### config.mk
export PLATFORM = ihp-sg13g2
export DESIGN_NAME = uart_receiver
export DESIGN_NICKNAME = d
export VERILOG_FILES = /design/src/rtl/uart_receiver.sv
export SDC_FILE = /design/constraint.sdc
export NUM_CORES = 1
export LEC_CHECK = 0
export BUFFER_PORTS_ARGS = -buffer_cell sg13g2_buf_4
export CAP_MARGIN = 30
export CORE_AREA = 20 20 99 102
export CTS_CLUSTER_DIAMETER = 80
export DETAILED_ROUTE_END_ITERATION = 10
export DIE_AREA = 0 0 119 122
export SETUP_SLACK_MARGIN = 0.15
export SYNTH_ARGS = -nofsm -noshare
export SYNTH_HDL_FRONTEND = slang
export SYNTH_SLANG_ARGS = --single-unit
export TNS_END_PERCENT = 100
### constraint.sdc
create_clock -name clock -period 1.95 [get_ports clock]
set_input_delay 0.39 -clock clock [delete_from_list [all_inputs] [get_ports clock]]
set_output_delay 0.39 -clock clock [all_outputs]
set_load 0.02 [all_outputs]
### src/rtl/uart_receiver.sv
// UART receive stage: oversampled start-bit validation, centre sampling of
// LSB-first data, ready/ack handshake with framing and overrun flags.
module uart_receiver #(
    parameter int WORD_SIZE  = 8,
    parameter int OVERSAMPLE = 8
) (
    input  logic                 clock,
    input  logic                 resetn,
    input  logic                 serial_in,
    input  logic                 rx_ack,
    output logic [WORD_SIZE-1:0] data_out,
    output logic                 rx_ready,
    output logic                 framing_err,
    output logic                 overrun_err
);

    localparam int SW = $clog2(OVERSAMPLE);
    localparam int BW = $clog2(WORD_SIZE + 1);

    typedef enum logic [1:0] {IDLE, STARTING, RECEIVING} state_t;

    state_t               state, state_nx;
    logic [SW-1:0]        sample_count, sample_count_nx;
    logic [BW-1:0]        bit_count, bit_count_nx;
    logic [WORD_SIZE-1:0] shift_reg, shift_reg_nx;
    logic [WORD_SIZE-1:0] data_nx;
    logic                 ready_nx, framing_nx, overrun_nx;
    logic                 s1, s2;

    // Synchroniser resets to idle-high so a post-reset low is a real start edge.
    always_ff @(posedge clock or negedge resetn) begin
        if (!resetn) begin
            s1 <= 1'b1;
            s2 <= 1'b1;
        end else begin
            s1 <= serial_in;
            s2 <= s1;
        end
    end

    always_ff @(posedge clock or negedge resetn) begin
        if (!resetn) begin
            state        <= IDLE;
            sample_count <= '0;
            bit_count    <= '0;
            shift_reg    <= '0;
            data_out     <= '0;
            rx_ready     <= 1'b0;
            framing_err  <= 1'b0;
            overrun_err  <= 1'b0;
        end else begin
            state        <= state_nx;
            sample_count <= sample_count_nx;
            bit_count    <= bit_count_nx;
            shift_reg    <= shift_reg_nx;
            data_out     <= data_nx;
            rx_ready     <= ready_nx;
            framing_err  <= framing_nx;
            overrun_err  <= overrun_nx;
        end
    end

    always_comb begin
        state_nx        = state;
        sample_count_nx = sample_count;
        bit_count_nx    = bit_count;
        shift_reg_nx    = shift_reg;
        data_nx         = data_out;
        framing_nx      = framing_err;
        overrun_nx      = overrun_err;
        ready_nx        = (rx_ready && rx_ack) ? 1'b0 : rx_ready;

        unique case (state)
            IDLE: begin
                if (!s2) begin
                    state_nx        = STARTING;
                    sample_count_nx = '0;
                end
            end
            STARTING: begin
                if (s2) begin
                    state_nx        = IDLE;
                    sample_count_nx = '0;
                end else if (sample_count == SW'(OVERSAMPLE/2 - 1)) begin
                    state_nx        = RECEIVING;
                    sample_count_nx = '0;
                    bit_count_nx    = '0;
                end else begin
                    sample_count_nx = sample_count + 1'b1;
                end
            end
            RECEIVING: begin
                if (sample_count != SW'(OVERSAMPLE - 1)) begin
                    sample_count_nx = sample_count + 1'b1;
                end else begin
                    sample_count_nx = '0;
                    if (bit_count != BW'(WORD_SIZE)) begin
                        shift_reg_nx = {s2, shift_reg[WORD_SIZE-1:1]};
                        bit_count_nx = bit_count + 1'b1;
                    end else begin
                        // Stop-bit centre: commit overrides any ack this cycle.
                        state_nx   = IDLE;
                        data_nx    = shift_reg;
                        ready_nx   = 1'b1;
                        framing_nx = ~s2;
                        overrun_nx = rx_ready & ~rx_ack;
                    end
                end
            end
            default: state_nx = IDLE;
        endcase
    end

endmodule

==> impl_metrics.yaml, run 1 <==
final_layout:
  final_area_sq_mm: 0.00276
  drive_gt1_share_pct: 19.1
  post-route-util_pct: 46.4
  finalNetCount: 145
  syn_to_final_growth_pct: 14.4
  antenna_cells: 0
  fin_cells: 141
route:
  wl_per_cell_um: 23.6
  wirelength_um: 3320
  ant_nets: 0
  first_iter_violations: 60
  drc_errors: 0
  dr_total_vias: 872
  drtPass1Iterations: 4
  via_per_inst: 6.18
clock_tree:
  cts_resized: 0
  cts_buffers: 9
  postCtsSetupBuffers: 0
  cts.clk_slew.worst_paths_ps: 40
  cts.sinks: 30
  clk_latency_ps: 220
  postCtsHoldBufs: 0
  cts.path.max_buffers: 2
  cts_max_level: 3
  clockRootBuffer: "buf_4"
  cts_tree: "built"
sta:
  tightest_slew_ps: 320
  slew_headroom_pct: 87.2
  hold_violations: 0
  rsz0062_at_grt: "no"
  clock_skew_ps: 2.23
  drv_fanout: 0
  min_period_ps: 1260
  slew_violations: 0
  setup_viol: 0
  fmax_mhz: 792
  period_share_pct: 64.8
  final.setup.tns_ps: 0
critical_path:
  worstPathRequired_ps: 2050
  regToRegStartpoint: "state[1]$_DFFE_PN0P_"
  path_class: "register to register"
  critPathLaunchType: "register"
  crit_end: "overrun_err$_DFFE_PN0P_"
  worstSetupEndpointType: "register"
  r2r_end: "overrun_err$_DFFE_PN0P_"
  worstSetupStartpoint: "state[1]$_DFFE_PN0P_"
  arrival_ps: 1360
  r2r_setup_slack_ps: 690
  worstRegToRegCells: 5
  crit_fanout: 8
placement:
  placed_area_sq_mm: 0.00262
  portBuffers: 14
  gp_congestion: 0.483
  dpl.hpwl_um: 2550
  placed_cells: 130
die:
  io_pins: 15
  rows: 20
  die_h_um: 122
  die_w_um: 119
  start_util_pct: 40.6
  core_area_sq_mm: 0.00595
  die_area_sq_mm: 0.0145
  taps: 0
synthesis:
  yosysWarnings: 1
  synth_area_sq_mm: 0.00241
  synth_top_area_share_pct: 60.9
  yosys.area.top_type: "dfrbpq_1"
  synth_commonest_cells: "dfrbpq_1 (30), mux2_1 (19), o21ai_1 (10), nand2_1 (7), a21oi_1 (5)"
  yosys.cell_types.count: 24
  synth_area_leaders: "dfrbpq_1 (61%), mux2_1 (14%), o21ai_1 (3.8%)"
  synth.avg_cell_area_sq_um: 21.8
  synth.yosys.seq_area_share_pct: 60.9
  synth.most_common_cell: "dfrbpq_1"
  ys_seq_elements: 30
  synth_fp_nets: 115
  ys.flop_type: "dfrbpq_1"
  synthCells: 111
flow_run:
  cap_viol_max_count: 0
global_routing:
  use_metal3_pct: 6.14
  grt.metal4_usage_pct: 0
  overflow: 0
  gr-usage-metal2_pct: 8.96
  grt_start_max_net_pins: 9
  grt_usage_pct: 3.68
  grt_pass1_wl_um: 5540
  antenna_found_initial: 0
  grt_pass1_vias: 925
  gr-max-usage-layer: "Metal2"
outcome:
  outcome: "completed"
power:
  powerDensity_mw_per_mm2: 535
  p_leak_nw: 216
  vdd_drop_max_mv: 4.03
  finalPower_mw: 1.48
hold_path:
  hold_class: "register to register"
[per-layer routing]
layer / wire length (um) / part of all wire [%]
Metal5: 0 / 0
Metal4: 65 / 2.0
Metal3: 1560 / 47
Metal2: 1700 / 51
[report_power, final]
part	internal (mW)	total, mW	switching, mW
Sequential	0.934	0.985	0.0510
Combinational	0.0878	0.184	0.0962
Clock	0.171	0.310	0.138
[per-stage QoR]
stage	setup WS [ps]	hold slack, ps
after floorplan	932	184
after global placement	719	185
after detailed placement	687	184
after CTS	675	194
after global routing	584	197
final	687	194
[area by class of cell]
class / count / area [sq um]
clock buffer: 9 / 131
inverter: 4 / 21.8
clock inverter: 2 / 10.9
fill: 342 / 3190
sequential: 30 / 1470
timing repair buffer: 22 / 261
multi-input combinational: 74 / 869
[critical path, stage by stage (launching register included)]
cell      delay, ps
dfrbpq_1        250
nor2b_2         160
nand3_1         160
nor2_2          190
buf_1           200
mux2_1          190
[worst min path at each step]
stage / startpoint / endpoint / slack [ps] / depth (start not counted)
2_1_floorplan: s1$_DFF_PN1_ / s2$_DFF_PN1_ / 180 / 0
3_3_place_gp: s1$_DFF_PN1_ / s2$_DFF_PN1_ / 180 / 0
3_5_place_dp: s1$_DFF_PN1_ / s2$_DFF_PN1_ / 180 / 0
4_1_cts: s1$_DFF_PN1_ / s2$_DFF_PN1_ / 190 / 0
5_1_grt: s1$_DFF_PN1_ / s2$_DFF_PN1_ / 200 / 0
6_report: s1$_DFF_PN1_ / s2$_DFF_PN1_ / 190 / 0
[cells in the final DEF (no fill, tap or decap)]
cell type,count
nor2b_1,3
a21o_1,4
nand3_1,1
nand2b_1,2
dfrbpq_1,30
nor2_2,2
o21ai_1,10
nor4_1,1
or4_1,1
mux2_1,19
nand2_1,7
buf_1,8
nor2_1,4
nor3_1,3
and2_1,3
inv_1,6
and3_1,1
nor2b_2,1
buf_4,23
or2_2,1
nand3b_1,1
or2_1,1
a22oi_1,4
a21oi_1,5
[cell families after synthesis]
| group | synth area share [%] |
|---|---|
| compound gates | 9.54 |
| buf+inv | 3.16 |
| simple gates | 12.2 |
| flops | 60.9 |
| mux | 14.3 |
Power figures use the tool's default switching activity.
==> run 2: changes to the inputs <==
--- a/config.mk
+++ b/config.mk
@@ -5,12 +5,13 @@
 export SDC_FILE = /design/constraint.sdc
 export NUM_CORES = 1
 export LEC_CHECK = 0
+export ABC_AREA = 1
 export BUFFER_PORTS_ARGS = -buffer_cell sg13g2_buf_4
 export CAP_MARGIN = 30
-export CORE_AREA = 20 20 99 102
+export CORE_AREA = 20 20 100 103
 export CTS_CLUSTER_DIAMETER = 80
 export DETAILED_ROUTE_END_ITERATION = 10
-export DIE_AREA = 0 0 119 122
+export DIE_AREA = 0 0 120 123
 export SETUP_SLACK_MARGIN = 0.15
 export SYNTH_ARGS = -nofsm -noshare
 export SYNTH_HDL_FRONTEND = slang
==> constraint.sdc (replaced) <==
create_clock -name clock -period 1.1 [get_ports clock]
set_input_delay 0.22 -clock clock [delete_from_list [all_inputs] [get_ports clock]]
set_output_delay 0.22 -clock clock [all_outputs]
set_load 0.02 [all_outputs]
==> run 2 against run 1 <==
Sequential power up 61%. Combinational power up 47%. Worst setup slack worse by 520 ps. Register-to-register slack worse by 520 ps. Die area up 1.7%. Maximum frequency up 36%. Largest power group unchanged. Highest routed layer unchanged.
==> impl_metrics.yaml, run 2 <==
outcome:
  outcome: "completed"
die:
  rows: 21
  taps: 0
  start_util_pct: 38.7
  die_h_um: 123
  core_area_sq_mm: 0.00633
  io_pins: 15
  die_area_sq_mm: 0.0148
  die_w_um: 120
global_routing:
  grt_pass1_wl_um: 5830
  overflow: 0
  grt_usage_pct: 3.68
  antenna_found_initial: 0
  grt_start_max_net_pins: 9
  grt_pass1_vias: 1037
clock_tree:
  clockRootBuffer: "buf_4"
  cts_tree: "built"
  cts.sinks: 30
  clk_latency_ps: 220
  cts.clk_slew.worst_paths_ps: 40
  cts_buffers: 9
  cts.path.max_buffers: 2
  postCtsHoldBufs: 0
  cts_max_level: 3
sta:
  hold_violations: 0
  hold_slack_ps: 121
  slew_headroom_pct: 90.6
  slew_violations: 0
  fmax_mhz: 1080
  min_period_ps: 928
  rsz0062_at_grt: "yes"
  period_share_pct: 84.4
  drv_fanout: 0
  layout_setup_ws_ps: 172
  setup_viol: 0
  final.setup.tns_ps: 0
  clock_skew_ps: 3.80
  tightest_slew_ps: 235
critical_path:
  worstPathRequired_ps: 1190
  path_cells: "nand2_2 > nor2_2 > buf_1 > inv_1 > nor2_2 > buf_2 > nand2_1 > o21ai_1"
  arrival_ps: 1020
  slowest_delay_ps: 200
  critPathLaunchType: "register"
  path_class: "register to register"
  path_common_cell: "nor2_2"
  worstSetupEndpointType: "register"
  crit_fanout: 6
  critical_path.slowest_cell: "dfrbpq_2"
placement:
  placed_cells: 171
  gp_congestion: 0.465
  portBuffers: 14
  placed_area_sq_mm: 0.00269
  place_ws_ps: 71.2
  dpl.hpwl_um: 2820
synthesis:
  synth.avg_cell_area_sq_um: 16.4
  synthCells: 149
  synth.yosys.seq_area_share_pct: 60.0
  ys_seq_elements: 30
  synth_area_leaders: "dfrbpq_1 (60%), nand2_1 (12%), o21ai_1 (7.8%)"
  yosys.cell_types.count: 18
  synth_area_sq_mm: 0.00245
  synth.most_common_cell: "nand2_1"
  yosysWarnings: 1
  synth_fp_nets: 153
  synth_commonest_cells: "nand2_1 (39), dfrbpq_1 (30), o21ai_1 (21), inv_1 (15), nor2_1 (10)"
  synth_top_area_share_pct: 60.0
  ys.flop_type: "dfrbpq_1"
  yosys.area.top_type: "dfrbpq_1"
final_layout:
  fin_cells: 192
  finalNetCount: 196
  nFillCells: 385
  layout_common_cells: "nand2_1 (36), buf_4 (25), dfrbpq_1 (24)"
  drive_gt1_share_pct: 27.1
  antenna_cells: 0
  final_common_cell: "nand2_1"
  final_area_sq_mm: 0.00300
  syn_to_final_growth_pct: 22.4
route:
  first_iter_violations: 47
  ant_nets: 0
  dr_total_vias: 1063
  via_per_inst: 5.54
  drc_errors: 0
  wl_per_cell_um: 19.9
  drtPass1Iterations: 4
  wirelength_um: 3830
power:
  powerDensity_mw_per_mm2: 805
  p_leak_nw: 223
  vdd_drop_max_mv: 4.34
hold_path:
  hold_class: "input port to register"
flow_run:
  cap_viol_max_count: 0
[run 2: stage by stage]
step | power [mW] | utilization [%]
6_report | 2.41 | 47.4
2_1_floorplan | 1.73 | -
3_3_place_gp | 1.79 | 42.5
4_1_cts | 2.36 | 45.3
3_5_place_dp | 1.80 | 42.5
5_1_grt | 2.51 | 47.4
[run 2: final cells by class]
class / instances / area (sq um) / share of cell area (%)
multi-input combinational: 99 / 851 / 28.4
inverter: 17 / 99.8 / 3.33
sequential: 30 / 1480 / 49.4
clock buffer: 9 / 131 / 4.36
timing repair buffer: 35 / 426 / 14.2
clock inverter: 2 / 10.9 / 0.363
[run 2: cells by family (layout without fill, tap and decap cells)]
| family | count (synthesis) | after routing | synth area share [%] |
|---|---|---|---|
| buf+inv | 20 | 63 | 6.22 |
| simple gates | 72 | 72 | 23.6 |
| compound gates | 26 | 26 | 9.63 |
| xor+xnor | 1 | 1 | 0.593 |
| flops | 30 | 30 | 60.0 |
[run 2: repair_timing]
action	in CTS	in global routing
setup endpoints to repair	17	25
setup buffers	3	7
resized for setup	2	18
pin swaps	1	7
[run 2: path summary, 6_finish.rpt]
path                                              from                       end  slack (ps)  cells past startpoint
max                        sample_count[0]$_DFFE_PN0P_  shift_reg[4]$_DFFE_PN0P_         170                      8
min                                          serial_in              s1$_DFF_PN1_         120                      2
max reg2reg                sample_count[0]$_DFFE_PN0P_  shift_reg[4]$_DFFE_PN0P_         170                      8
min reg2reg                               s1$_DFF_PN1_              s2$_DFF_PN1_         200                      0
max in group asynchronous                       resetn  shift_reg[5]$_DFFE_PN0P_         510                      3
min in group asynchronous                       resetn   data_out[7]$_DFFE_PN0P_         220                      1
[run 2: critical path: cells and delay by family (launching register included)]
| family | cells | cell delay, ps |
|---|---|---|
| flops | 1 | 200 |
| simple gates | 4 | 310 |
| compound gates | 1 | 40 |
| buf+inv | 3 | 250 |
[run 2: power by group]
part | switching (mW) | internal, mW
Combinational | 0.136 | 0.136
Sequential | 0.0321 | 1.56
Clock | 0.251 | 0.304
Total | 0.419 | 1.99
[run 2: layer usage]
| metal | part of all wire [%] | vias to the layer above | global-route usage [%] | routed length [um] |
|---|---|---|---|---|
| Metal3 | 38 | 6 | 5.68 | 1460 |
| Metal1 | - | 584 | - | - |
| Metal2 | 61 | 473 | 9.45 | 2350 |
| Metal4 | 0.39 | 0 | 0 | 15 |
| Metal5 | 0 | - | 0 | 0 |
==> run 3: changes to the inputs <==
--- a/config.mk
+++ b/config.mk
@@ -5,13 +5,13 @@
 export SDC_FILE = /design/constraint.sdc
 export NUM_CORES = 1
 export LEC_CHECK = 0
-export ABC_AREA = 1
+export ABC_AREA = 0
 export BUFFER_PORTS_ARGS = -buffer_cell sg13g2_buf_4
 export CAP_MARGIN = 30
-export CORE_AREA = 20 20 100 103
+export CORE_AREA = 20 20 99 102
 export CTS_CLUSTER_DIAMETER = 80
 export DETAILED_ROUTE_END_ITERATION = 10
-export DIE_AREA = 0 0 120 123
+export DIE_AREA = 0 0 119 122
 export SETUP_SLACK_MARGIN = 0.15
 export SYNTH_ARGS = -nofsm -noshare
 export SYNTH_HDL_FRONTEND = slang
==> constraint.sdc (replaced) <==
create_clock -name clock -period 0.86 [get_ports clock]
set_input_delay 0.172 -clock clock [delete_from_list [all_inputs] [get_ports clock]]
set_output_delay 0.172 -clock clock [all_outputs]
set_load 0.02 [all_outputs]
==> run 3 against run 2 <==
The run now ends with negative setup slack unresolved. Hold slack lost 46 ps. Die area shrank 1.6%. Combinational power grew to 2.7 times the previous value. Largest cell class unchanged. Highest routed layer unchanged. Largest power group unchanged. Clock skew grew 2.4 ps. Utilization grew 7.5 points. Via count shrank 5.6%. Critical path depth shrank 2. Critical path type unchanged. Clock power grew 43%. Worst setup slack lost 310 ps.
==> impl_metrics.yaml, run 3 (synthesis results as in run 1) <==
clock_tree:
  postCtsHoldBufs: 0
  cts.clk_slew.worst_paths_ps: 40
  clockRootBuffer: "buf_4"
  cts_max_level: 3
  clk_latency_ps: 210
  cts_buffers: 9
  cts.sinks: 30
  cts.path.max_buffers: 2
  cts_tree: "built"
power:
  power.internal_mw: 2.97
  switching_share_pct: 20.1
  p_switching_uw: 746
  p_leak_nw: 189
  seqPwrFrac_pct: 58.7
  vdd_drop_max_mv: 6.59
  p_clk_share_pct: 21.4
  comb_power_share_pct: 19.9
  powerDensity_mw_per_mm2: 1140
global_routing:
  grt_pass1_wl_um: 6650
  grt_usage_pct: 4.16
  overflow: 0
  grt_pass1_vias: 1130
  antenna_found_initial: 0
  grt_start_max_net_pins: 9
sta:
  tightest_slew_ps: 165
  slew_headroom_pct: 93.4
  period_share_pct: 116
  layout_setup_ws_ps: -136
  clock_skew_ps: 6.21
  final.setup.tns_ps: -2040
  slew_violations: 0
  setup_viol: 24
  min_period_ps: 996
  drv_fanout: 0
  hold_slack_ps: 75.7
  hold_violations: 0
  fmax_mhz: 1000
  rsz0062_at_grt: "yes"
die:
  start_util_pct: 40.6
  taps: 0
  rows: 20
  die_area_sq_mm: 0.0145
  die_h_um: 122
  io_pins: 15
  core_area_sq_mm: 0.00595
  die_w_um: 119
placement:
  placed_area_sq_mm: 0.00289
  dpl.hpwl_um: 2790
  gp_congestion: 0.472
  portBuffers: 14
  place_ws_ps: -109
route:
  first_iter_violations: 52
  wl_per_cell_um: 21.0
  via_per_inst: 5.46
  wl_metal2_um: 2150
  drc_errors: 0
  wirelength_um: 3870
  drtPass1Iterations: 4
  ant_nets: 0
  metal4_length_um: 26
  wl_metal3_um: 1690
  dr_total_vias: 1004
hold_path:
  hold_class: "input port to register"
  min_path_cells: 2
critical_path:
  path_class: "register to register"
  r2r_end: "shift_reg[0]$_DFFE_PN0P_"
  worstPathRequired_ps: 950
  crit_end: "shift_reg[0]$_DFFE_PN0P_"
  crit_fanout: 8
  worstRegToRegCells: 6
  critPathLaunchType: "register"
  regToRegStartpoint: "state[1]$_DFFE_PN0P_"
  worstSetupStartpoint: "state[1]$_DFFE_PN0P_"
  r2r_setup_slack_ps: -140
  worstSetupEndpointType: "register"
  arrival_ps: 1090
final_layout:
  post-route-util_pct: 54.9
  final_common_cell: "buf_1"
  syn_to_final_growth_pct: 35.3
  final_area_sq_mm: 0.00327
  finalNetCount: 183
  antenna_cells: 0
  drive_gt1_share_pct: 37.0
  layout_common_cells: "buf_1 (31), buf_4 (21), mux2_1 (19)"
outcome:
  outcome: "finished, violations left"
  violations: "negative setup slack"
flow_run:
  cap_viol_max_count: 0
-- run 3: changes by cell type in the layout (fill, tap and decap cells not counted), moves of 11 or more --
cell,before,now
o21ai_1,21,10
nand2_1,36,4
inv_1,17,4
mux2_1,0,19
buf_1,12,31
buf_2,4,15
-- run 3: timing repair --
item	4_1_cts	5_1_grt
resized for setup	9	16
setup buffers	11	2
pin swaps	4	5
setup endpoints to repair	27	36
endpoints found under the hold margin	0	0
-- run 3: area by class of cell --
cell class | count | area, sq um
Multi-Input combinational cell | 74 | 909
Timing Repair Buffer | 60 | 664
Inverter | 4 | 25.4
Clock buffer | 14 | 167
Sequential cell | 30 | 1490
Fill cell | 329 | 2680
Clock inverter | 2 | 10.9
-- run 3: stage by stage --
stage	total power, mW	std cells
after floorplan	2.56	111
after global placement	2.79	155
after detailed placement	2.81	155
after CTS	3.72	182
after global routing	3.89	184
final	3.72	184
-- run 3: worst min path at each step --
stage                      start           end  slack (ps)
finish                 serial_in  s1$_DFF_PN1_          80
global route           serial_in  s1$_DFF_PN1_          60
CTS                    serial_in  s1$_DFF_PN1_          70
detailed placement  s1$_DFF_PN1_  s2$_DFF_PN1_         190
global placement    s1$_DFF_PN1_  s2$_DFF_PN1_         190
floorplan           s1$_DFF_PN1_  s2$_DFF_PN1_         180
-- run 3: power groups by stage --
stage                     combinational, mW  clock (mW)  sequential, mW
after global routing                  0.817       0.881            2.19
after CTS                             0.709       0.825            2.18
after detailed placement              0.612           0            2.20
after floorplan                       0.333           0            2.23
after global placement                0.598           0            2.20
final                                 0.742       0.796            2.18
-- run 3: worst max-delay path: stages (launching register included) --
cell and delay [ps]:
dfrbpq_2 190, nor2b_2 110, nand3_1 140, buf_2 120, nor2_2 70, buf_8 100, mux2_1 160
-- run 3: routing by layer --
layer	global-route usage [%]	share of wire (%)	up-vias
Metal1	-	-	559
Metal2	10.7	56	437
Metal3	6.48	44	8
Metal4	0.103	0.67	0
Metal5	0	0	-
